### config.mk
export PLATFORM = ihp-sg13g2
export DESIGN_NAME = mul_pcpi_ctrl
export DESIGN_NICKNAME = d
export VERILOG_FILES = /design/src/rtl/mul_pcpi_ctrl.sv
export SDC_FILE = /design/constraint.sdc
export NUM_CORES = 1
export LEC_CHECK = 0
export BUFFER_PORTS_ARGS = -buffer_cell sg13g2_buf_2
export CORE_ASPECT_RATIO = 1.75
export CORE_MARGIN = 30
export CORE_UTILIZATION = 35
export CTS_CLUSTER_SIZE = 5
export DETAILED_ROUTE_END_ITERATION = 10
export GPL_TIMING_DRIVEN = 1
export PLACE_DENSITY = 0.7
export SLEW_MARGIN = 20
export SYNTH_ARGS = -nofsm -noshare
export SYNTH_HDL_FRONTEND = slang
export SYNTH_SLANG_ARGS = --single-unit
export TNS_END_PERCENT = 1
### constraint.sdc
create_clock -name clk -period 1.9 [get_ports clk]
set_input_delay 0.57 -clock clk [delete_from_list [all_inputs] [get_ports clk]]
set_output_delay 0.57 -clock clk [all_outputs]
set_load 0.02 [all_outputs]
### src/rtl/mul_pcpi_ctrl.sv
// Purpose : PCPI front-end for the M-extension multiplies (MUL/MULH/MULHSU/MULHU).
//           Decodes the instruction, registers the operands for the multiplier and returns the selected result half.
// Latency : ready/wr pulse MUL_LATENCY+1 cycles after the cycle in which the instruction is accepted.
// Backpr. : one instruction at a time; new work is only taken in IDLE. Dropping pcpi_valid during CALC aborts the instruction.
//
// Ports:
//   clk, resetn                    clock, asynchronous active-low reset
//   pcpi_valid/insn/rs1/rs2        co-processor request from the core
//   pcpi_wr/rd/wait/ready          co-processor response to the core
//   mul_rs1/mul_rs2                registered operands to the multiplier
//   mul_operands_sign              operand sign mode for the multiplier
//   mul_res                        full 2*WIDTH product returned by the multiplier

package mul_pcpi_ctrl_pkg;
    typedef enum logic [1:0] {
        RS1_RS2_UNSIGNED = 2'b00,
        RS1_SIGNED       = 2'b01,
        RS1_RS2_SIGNED   = 2'b10
    } op_sign_t;
endpackage

module mul_pcpi_ctrl
    import mul_pcpi_ctrl_pkg::*;
#(
    parameter int WIDTH       = 32,
    parameter int MUL_LATENCY = 1
) (
    input  logic               clk,
    input  logic               resetn,
    input  logic               pcpi_valid,
    input  logic [31:0]        pcpi_insn,
    input  logic [WIDTH-1:0]   pcpi_rs1,
    input  logic [WIDTH-1:0]   pcpi_rs2,
    output logic               pcpi_wr,
    output logic [WIDTH-1:0]   pcpi_rd,
    output logic               pcpi_wait,
    output logic               pcpi_ready,
    output logic [WIDTH-1:0]   mul_rs1,
    output logic [WIDTH-1:0]   mul_rs2,
    output op_sign_t           mul_operands_sign,
    input  logic [2*WIDTH-1:0] mul_res
);

    localparam int CW = (MUL_LATENCY < 1) ? 1 : $clog2(MUL_LATENCY + 1);

    typedef enum logic [1:0] {
        IDLE = 2'b00,
        CALC = 2'b01,
        RESP = 2'b10
    } state_t;

    state_t          state_q, state_d;
    logic [CW-1:0]   cnt_q, cnt_d;
    logic [2:0]      funct3_q;
    logic            insn_match;
    logic            accept;

    // Register-number and rd fields play no part in the decision.
    logic unused_insn_bits;
    assign unused_insn_bits = ^{pcpi_insn[24:15], pcpi_insn[11:7]};

    // bit 14 clear excludes the divide group that shares this opcode/funct7
    assign insn_match = (pcpi_insn[6:0] == 7'b0110011) &&
                        (pcpi_insn[31:25] == 7'b0000001) &&
                        !pcpi_insn[14];

    always_ff @(posedge clk or negedge resetn) begin
        if (!resetn) begin
            state_q  <= IDLE;
            cnt_q    <= '0;
            funct3_q <= 3'b000;
            mul_rs1  <= '0;
            mul_rs2  <= '0;
        end else begin
            state_q <= state_d;
            cnt_q   <= cnt_d;
            if (accept) begin
                funct3_q <= pcpi_insn[14:12];
                mul_rs1  <= pcpi_rs1;
                mul_rs2  <= pcpi_rs2;
            end
        end
    end

    always_comb begin
        state_d = state_q;
        cnt_d   = cnt_q;
        accept  = 1'b0;
        case (state_q)
            IDLE: begin
                if (pcpi_valid && insn_match) begin
                    accept  = 1'b1;
                    cnt_d   = CW'(MUL_LATENCY);
                    state_d = CALC;
                end
            end
            CALC: begin
                if (!pcpi_valid) begin
                    // core withdrew the instruction: abandon without a response
                    cnt_d   = '0;
                    state_d = IDLE;
                end else begin
                    cnt_d = cnt_q - CW'(1);
                    if (cnt_q == CW'(1)) begin
                        state_d = RESP;
                    end
                end
            end
            RESP:    state_d = IDLE;
            default: state_d = IDLE;
        endcase
    end

    always_comb begin
        case (funct3_q[1:0])
            2'b01:   mul_operands_sign = RS1_RS2_SIGNED;
            2'b10:   mul_operands_sign = RS1_SIGNED;
            default: mul_operands_sign = RS1_RS2_UNSIGNED;
        endcase
    end

    assign pcpi_wait  = (state_q == CALC);
    assign pcpi_ready = (state_q == RESP);
    assign pcpi_wr    = (state_q == RESP);

    always_comb begin
        pcpi_rd = '0;
        if (state_q == RESP) begin
            pcpi_rd = (funct3_q == 3'b000) ? mul_res[WIDTH-1:0] : mul_res[2*WIDTH-1:WIDTH];
        end
    end

endmodule

==> results.toml, run 1 <==
[yosys]
synth_common_cells = "70 x dfrbpq_1, 66 x mux2_1, 65 x nand2_1"
syn_avg_cell_area_um2 = 20.9
yosysUniqueCellTypes = 21
syn_inst = 277
synth_top_area_cell = "dfrbpq_1"
seq_area_frac_synth_pct = 59.3
synth_most_common_cell = "dfrbpq_1"
synth-main-ff-cell = "dfrbpq_1"
synth.area.top_cells = "dfrbpq_1 59%, mux2_1 21%, nand2_1 8.2%"
syn-num-nets = 440
syn_area_um2 = 5780
ys_warn_count = 1
synth_top_area_share_pct = 59.3
synth_seq_cells = 70

[sta]
finClkSkew_ns = 0.00373
hold_viol = 0
fin_setup_tns_ns = 0
worst_pin_slew_ns = 0.226
finalSetupViolations = 0
setup_ws_ns = 0.115
drv_fanout = 1
finalMaxSlewViolations = 0
fmax_mhz = 560
fin_crit_ns = 1.78
finalCritPeriodShare_pct = 93.9
slew_headroom_pct = 91.0

[layout]
antenna_cells = 0
finalNonFillerCells = 580
area_growth_pct = 59.5
layout.nets = 735
final_area_um2 = 9220
drive_gt1_share_pct = 49.3
fillerInstances = 851

[place]
port_buffers = 248
gp_congestion = 0.641
place_area_um2 = 8350
place_ws_ns = 0.0405
place_hpwl_mm = 17.8
dp.cells = 550

[route]
final_antenna_net_count = 0
drc = 0
route.vias.total = 2981
avgRoutedWirePerCell_um = 34.3
dr.pass1.iters = 4
routed_via_density = 5.14
totalWireLength_mm = 19.9
drtIter0Drc = 82

[clocking]
insertion_delay_ns = 0.29
cts_buffers = 17
clock-sinks = 70
cts_buffer_depth = 2
cts_tree = "built"
path_clk_slew_ns = 0.03
ctsHoldBuffers = 0
cts-root-buf = "buf_8"
cts_max_level = 4

[grt]
grt.total_usage_pct = 7.33
grt_pass1_wl_mm = 27.1
antenna_found_initial = 0
grt_pass1_vias = 3223
grt_use_metal4_pct = 0
grtUsagemetal3_pct = 13.6
grt.busiest_layer = "Metal2"
grt.overflow.total = 0
metal2_usage_pct = 15.8
grt_max_degree = 17

[floorplanning]
start_util_pct = 36.0
num_io_pins = 264
die_y_um = 230
row_count = 44
die_x_um = 157
dieArea_um2 = 36100
coreArea_um2 = 16000
n_tap_cell = 0

[pwr]
pwr-share-seq_pct = 51.1
p_leak_nw = 504
p_int_w = 0.00335
p_per_area_nw_per_um2 = 423
ir_drop_mv = 5.00
p_sw_share_pct = 14.1
switchingPower_w = 0.000551
comb_power_share_pct = 3.6
share_clk_of_total_power_pct = 45.4

[worst_setup_path]
cpPeakStageDelay_ns = 0.22
crit_chain = "or3_2 > buf_1 > buf_1 > nand2_1 > a21oi_1 > buf_2"
end_kind = "primary output"
path_class = "register to primary output"
cp_max_fo = 8
cp.required_ns = 1.33
critPathArrivalTime_ns = 1.21
critPathLaunchType = "register"
cp_slowest_cell = "dfrbpq_1"
cp_common_cell = "buf_1"

[job]
cap_violations = 0

[status]
violations = "max-fanout violations"
status = "finished with violations"

[min_path]
hp-class = "register to register"
critical path: cells and delay by family, from the launching register on:
kind                   cells  cell delay [ns]
AOI/OAI and AO/OA          1             0.09
buffers and inverters      3             0.36
DFF                        1             0.22
and+or+nand+nor            2             0.24
final timing paths:
check / cells past startpoint / start / slack, ns / end
max in group asynchronous: 3 / resetn / 0.94 / mul_rs1[27]$_DFFE_PN0P_
min in group asynchronous: 2 / resetn / 0.60 / mul_rs2[13]$_DFFE_PN0P_
worst min-delay path: 1 / cnt_q$_DFFE_PN0P_ / 0.30 / state_q[1]$_DFFE_PN0P_
worst max register to register: 4 / state_q[1]$_DFFE_PN0P_ / 0.83 / mul_rs2[12]$_DFFE_PN0P_
worst max-delay path: 6 / funct3_q[0]$_DFFE_PN0P_ / 0.12 / pcpi_rd[3]
worst min register to register: 1 / cnt_q$_DFFE_PN0P_ / 0.30 / state_q[1]$_DFFE_PN0P_
state kept, by name, summed over array words and instances, names as in the netlist:
signal    flops
cnt_q         1
funct3_q      3
mul_rs1      32
mul_rs2      32
state_q       2
routing by layer:
layer | vias to the layer above | wire [um]
Metal1 | 1609 | -
Metal3 | 43 | 10700
Metal5 | - | 0
Metal2 | 1329 | 9060
Metal4 | 0 | 126
cells by family (layout without fill, tap and decap cells):
logic type      Yosys count  in the layout  share of synthesized area [%]
compound gates           34             34                           5.37
buf+inv                  21            324                           2.76
flops                    70             70                           59.3
mux                      66             66                           20.7
simple gates             86             86                           11.8
stage by stage:
step	power, W	utilization, %	hold slack (ns)
after detailed placement	0.00215	52.0	0.288
after global placement	0.00214	52.0	0.282
final	0.00390	57.5	0.297
after global routing	0.00400	57.5	0.322
after floorplan	0.00202	-	0.267
after CTS	0.00393	57.1	0.305
cells in the final DEF, fill, tap and decap left out, types with 8 or more instances in the layout:
master and instances:
buf_2 254, dfrbpq_1 70, mux2_1 66, nand2_1 65
a21oi_1 32, buf_1 30, buf_16 16, inv_1 12
buf_8 11, nor2b_1 8
timing repair:
item,in CTS,in global routing
setup buffers,0,3
gates resized for setup,3,7
pin swaps,0,2
hold endpoints to repair,0,0
setup endpoints to repair,16,19
power by group through the flow:
| stage | combinational [W] | clock [W] | sequential [W] |
|---|---|---|---|
| floorplan | 0.0000111 | 0 | 0.00201 |
| global placement | 0.000134 | 0 | 0.00201 |
| detailed placement | 0.000139 | 0 | 0.00201 |
| CTS | 0.000139 | 0.00180 | 0.00199 |
| global route | 0.000151 | 0.00186 | 0.00199 |
| finish | 0.000139 | 0.00177 | 0.00199 |
cell type report:
cell class	instances	area [um^2]	area share, %
Multi-Input combinational cell	186	2210	23.9
Clock inverter	10	54.4	0.590
Sequential cell	70	3430	37.2
Inverter	2	10.9	0.118
Clock buffer	17	749	8.13
Timing Repair Buffer	295	2770	30.1
Power figures use the tool's default switching activity.
==> run 2: changes to the inputs <==
==> constraint.sdc (replaced) <==
create_clock -name clk -period 2.12 [get_ports clk]
set_input_delay 0.636 -clock clk [delete_from_list [all_inputs] [get_ports clk]]
set_output_delay 0.636 -clock clk [all_outputs]
set_load 0.02 [all_outputs]
==> run 2 against run 1 <==
Net effect:
- the run still ends with max-fanout violations unresolved
- combinational power shrank 12%
- worst setup slack gained 0.10 ns
- utilization shrank 1.1 points
- first-iteration DRC count grew 9.8%
- cell area shrank 1.9%
- register-to-register slack gained 0.20 ns
- via count shrank 2.5%
- critical path depth shrank 1
==> results.toml, run 2 (synthesis results as in run 1) <==
[route]
route.vias.total = 2906
final_antenna_net_count = 0
avgRoutedWirePerCell_um = 34.0
drc = 0
dr.pass1.iters = 4
drtIter0Drc = 90
routed_via_density = 5.08
totalWireLength_mm = 19.4

[sta]
slew_headroom_pct = 90.9
fin_setup_tns_ns = 0
rsz0062_at_grt = "false"
hold_viol = 0
worst_pin_slew_ns = 0.228
finalMaxSlewViolations = 0
finalSetupViolations = 0
fin_crit_ns = 1.90
fmax_mhz = 526
finalCritPeriodShare_pct = 89.7
timing.hold.ws_ns = 0.298
finClkSkew_ns = 0.00389
drv_fanout = 1

[worst_setup_path]
cp.required_ns = 1.48
reg2reg_slack_ns = 1.03
critPathArrivalTime_ns = 1.27
r2r-end = "mul_rs1[12]$_DFFE_PN0P_"
cp_max_fo = 8
critPathLaunchType = "register"
path_class = "register to primary output"
rr_startpoint = "state_q[1]$_DFFE_PN0P_"
end_kind = "primary output"
rr_worst_depth = 4

[clocking]
cts_tree = "built"
path_clk_slew_ns = 0.03
ctsHoldBuffers = 0
cts_resized = 0
postCtsSetupRepairBufs = 0
clock-sinks = 70
cts-root-buf = "buf_8"
insertion_delay_ns = 0.29
cts_max_level = 4
cts_buffer_depth = 2
cts_buffers = 17

[pwr]
p_leak_nw = 506
p_sw_share_pct = 14.1
pwr-share-seq_pct = 51.1
switchingPower_w = 0.000494
p_int_w = 0.00300
comb_power_share_pct = 3.5
p_per_area_nw_per_um2 = 387
ir_drop_mv = 4.99
share_clk_of_total_power_pct = 45.4

[min_path]
whs_path_depth = 1
hp-class = "register to register"
hold_end = "state_q[1]$_DFFE_PN0P_"
worstHoldStart = "cnt_q$_DFFE_PN0P_"

[grt]
grt.busiest_layer = "Metal2"
grtUsagemetal3_pct = 13.6
grt.overflow.total = 0
grt_pass1_wl_mm = 26.5
metal2_usage_pct = 15.3
grt_use_metal4_pct = 0
grt_pass1_vias = 3170
antenna_found_initial = 0
grt_max_degree = 17
grt.total_usage_pct = 7.21

[layout]
drive_gt1_share_pct = 49.1
layout.cells.most_common_list = "259 x buf_2, 70 x dfrbpq_1, 66 x mux2_1"
top_regs = "mul_rs1 (32), mul_rs2 (32), funct3_q (3)"
area_growth_pct = 56.5
antenna_cells = 0
final_common_cell = "buf_2"
layout.nets = 727

[status]
violations = "max-fanout violations"
status = "finished with violations"

[floorplanning]
row_count = 44
dieArea_um2 = 36100
start_util_pct = 36.0
coreArea_um2 = 16000
die_y_um = 230
die_x_um = 157
n_tap_cell = 0
num_io_pins = 264

[place]
place_hpwl_mm = 17.4
port_buffers = 248
gp_congestion = 0.648

[job]
cap_violations = 0
## run 2: through the flow
stage | util [%] | total power [W] | cells | instance area (um^2) | setup slack [ns]
6_report | 56.4 | 0.00350 | 572 | 9040 | 0.218
5_1_grt | 56.4 | 0.00360 | 572 | 9040 | 0.0817
4_1_cts | 56.3 | 0.00353 | 572 | 9030 | 0.0346
3_5_place_dp | 51.3 | 0.00192 | 545 | 8230 | 0.150
3_3_place_gp | 51.3 | 0.00192 | 545 | 8230 | 0.184
2_1_floorplan | - | 0.00181 | 277 | 5780 | 0.362
## run 2: power by group through the flow
| stage | clock network (W) | logic (W) | registers (W) |
|---|---|---|---|
| 4_1_cts | 0.00162 | 0.000123 | 0.00179 |
| 3_5_place_dp | 0 | 0.000123 | 0.00180 |
| 2_1_floorplan | 0 | 0.00000992 | 0.00180 |
| 3_3_place_gp | 0 | 0.000119 | 0.00180 |
| 6_report | 0.00159 | 0.000123 | 0.00179 |
| 5_1_grt | 0.00168 | 0.000134 | 0.00178 |
## run 2: layer usage
metal   vias to the layer above  wire length, um
Metal5                        -                0
Metal4                        0               58
Metal3                       26            10700
Metal2                     1296             8690
Metal1                     1584                -
## run 2: worst max-delay path by stage
stage          cells past startpoint                      end  slack (ns)                     from
2_1_floorplan                      6  mul_rs2[17]$_DFFE_PN0P_        0.36            pcpi_insn[26]
6_report                           5               pcpi_rd[6]        0.22   state_q[1]$_DFFE_PN0P_
3_5_place_dp                       7  mul_rs1[12]$_DFFE_PN0P_        0.15            pcpi_insn[26]
3_3_place_gp                       7  mul_rs1[30]$_DFFE_PN0P_        0.18            pcpi_insn[26]
5_1_grt                            6               pcpi_rd[0]        0.08  funct3_q[0]$_DFFE_PN0P_
4_1_cts                            6               pcpi_rd[6]        0.03  funct3_q[0]$_DFFE_PN0P_
## run 2: area by class of cell
type | instances | area (um^2)
Clock buffer | 17 | 749
Multi-Input combinational cell | 186 | 2200
Timing Repair Buffer | 287 | 2600
Fill cell | 883 | 7000
Sequential cell | 70 | 3430
Clock inverter | 10 | 54.4
Inverter | 2 | 10.9
## run 2: worst max-delay path, cell delays in order (launching register included)
cell      delay, ns
dfrbpq_1       0.21
nand2b_1       0.18
buf_2          0.18
buf_1          0.16
a21oi_1        0.12
buf_2          0.13
==> run 3: changes to the inputs <==
--- a/config.mk
+++ b/config.mk
@@ -12,7 +12,7 @@
 export CTS_CLUSTER_SIZE = 5
 export DETAILED_ROUTE_END_ITERATION = 10
 export GPL_TIMING_DRIVEN = 1
-export PLACE_DENSITY = 0.7
+export PLACE_DENSITY = 0.78
 export SLEW_MARGIN = 20
 export SYNTH_ARGS = -nofsm -noshare
 export SYNTH_HDL_FRONTEND = slang
==> run 3 against run 2 <==
Net effect:
- critical path depth grew 1
- sequential share of layout area increased by 0.069 points
- critical endpoint is now pcpi_rd[0]
- utilization shrank 0.10 points
- the flow still finishes with violations (max-fanout violations)
- cell count grew 0.17%
- first-iteration DRC count increased by 13%
- clock skew is 0.00054 ns higher
- clock power barely moved
- non-clock buffer count grew 1
- hold slack improved by 0.0028 ns
- combinational power about the same
- register-to-register slack worse by 0.03 ns
- clock-buffer cell count unchanged
==> results.toml, run 3 (synthesis results as in run 1) <==
[status]
status = "finished with violations"
violations = "max-fanout violations"

[grt]
grt.total_usage_pct = 7.41
grt_pass1_vias = 3257
antenna_found_initial = 0
grt_max_degree = 17
grt_pass1_wl_mm = 27.5
grt.overflow.total = 0

[clocking]
cts_buffer_depth = 2
cts_buffers = 17
cts_max_level = 4
postCtsSetupRepairBufs = 0
cts-root-buf = "buf_8"
clock-sinks = 70
path_clk_slew_ns = 0.03
cts_tree = "built"
insertion_delay_ns = 0.29

[route]
totalWireLength_mm = 20.2
wl_metal2_mm = 9.10
wl_metal3_mm = 10.8
wl_metal4_um = 285
drtIter0Drc = 102
dr.pass1.iters = 4
drc = 0
route.vias.total = 3054
avgRoutedWirePerCell_um = 35.3
final_antenna_net_count = 0
routed_via_density = 5.33

[sta]
worst_pin_slew_ns = 0.279
drv_fanout = 1
hold_viol = 0
fin_setup_tns_ns = 0
finClkSkew_ns = 0.00443
fmax_mhz = 510
finalMaxSlewViolations = 0
rsz0062_at_grt = "false"
slew_headroom_pct = 88.9
fin_crit_ns = 1.96
finalSetupViolations = 0
finalCritPeriodShare_pct = 92.5

[place]
place_hpwl_mm = 17.9
gp_congestion = 0.654
dp.cells = 546
port_buffers = 248

[layout]
final_common_cell = "buf_2"
antenna_cells = 0
area_growth_pct = 56.2
fillerInstances = 858
layout.cells.most_common_list = "254 x buf_2, 70 x dfrbpq_1, 66 x mux2_1"
finalNonFillerCells = 573
top_regs = "mul_rs1 (32), mul_rs2 (32), funct3_q (3)"
layout.nets = 728
drive_gt1_share_pct = 48.2

[pwr]
power.total_w = 0.00350
ir_drop_mv = 6.89
p_leak_nw = 515
p_per_area_nw_per_um2 = 387

[floorplanning]
row_count = 44
die_y_um = 230
n_tap_cell = 0
coreArea_um2 = 16000
num_io_pins = 264
die_x_um = 157
start_util_pct = 36.0
dieArea_um2 = 36100

[worst_setup_path]
cp_max_fo = 8
critPathArrivalTime_ns = 1.33
critPathLaunchType = "register"
cp.required_ns = 1.48
end_kind = "primary output"
path_class = "register to primary output"

[min_path]
hp-class = "register to register"

[job]
cap_violations = 0
run 3: metal layers:
metal	up-vias	part of all wire, %	global-route usage, %
Metal1	1589	-	-
Metal2	1397	45	16.0
Metal3	66	54	13.8
Metal4	2	1.4	0
Metal5	-	0.035	0
run 3: final cells by class:
type | count | area, um^2 | area share (%)
Clock buffer | 17 | 749 | 8.30
Clock inverter | 10 | 54.4 | 0.603
Inverter | 2 | 10.9 | 0.121
Multi-Input combinational cell | 186 | 2200 | 24.4
Sequential cell | 70 | 3430 | 38.0
Timing Repair Buffer | 288 | 2580 | 28.6
run 3: path summary, 6_finish.rpt:
kind	start	to	slack, ns	cells past startpoint
min reg2reg	funct3_q[2]$_DFFE_PN0P_	funct3_q[2]$_DFFE_PN0P_	0.30	1
max in group asynchronous	resetn	mul_rs2[28]$_DFFE_PN0P_	1.04	3
min in group asynchronous	resetn	mul_rs1[11]$_DFFE_PN0P_	0.59	1
min	funct3_q[2]$_DFFE_PN0P_	funct3_q[2]$_DFFE_PN0P_	0.30	1
max reg2reg	state_q[1]$_DFFE_PN0P_	mul_rs1[26]$_DFFE_PN0P_	1.00	4
max	funct3_q[0]$_DFFE_PN0P_	pcpi_rd[0]	0.16	6
run 3: repair_timing:
| item | CTS | global route |
|---|---|---|
| hold buffers | 0 | 0 |
| endpoints found under the setup margin | 16 | 2 |
| pin swaps | 0 | 0 |
| gates resized for setup | 1 | 1 |
run 3: critical path, cell delays in order (launching register included):
cell and delay, ns:
dfrbpq_1 0.23, or3_2 0.16, buf_2 0.13, buf_1 0.18, nand2_1 0.10, a21oi_1 0.10
buf_2 0.13
run 3: report_power, final:
part	internal (W)	total, W	switching, W
logic	0.0000769	0.000124	0.0000474
clock network	0.00114	0.00159	0.000446
registers	0.00179	0.00179	0.000000296
run 3: stage by stage:
stage / hold WS, ns / worst slack, ns / util (%) / area, um^2
after global routing: 0.312 / 0.0427 / 56.3 / 9030
after global placement: 0.276 / 0.192 / 51.2 / 8220
after detailed placement: 0.281 / 0.172 / 51.2 / 8220
after floorplan: 0.267 / 0.362 / - / 5780
final: 0.300 / 0.158 / 56.3 / 9030
after CTS: 0.300 / 0.0962 / 56.3 / 9030
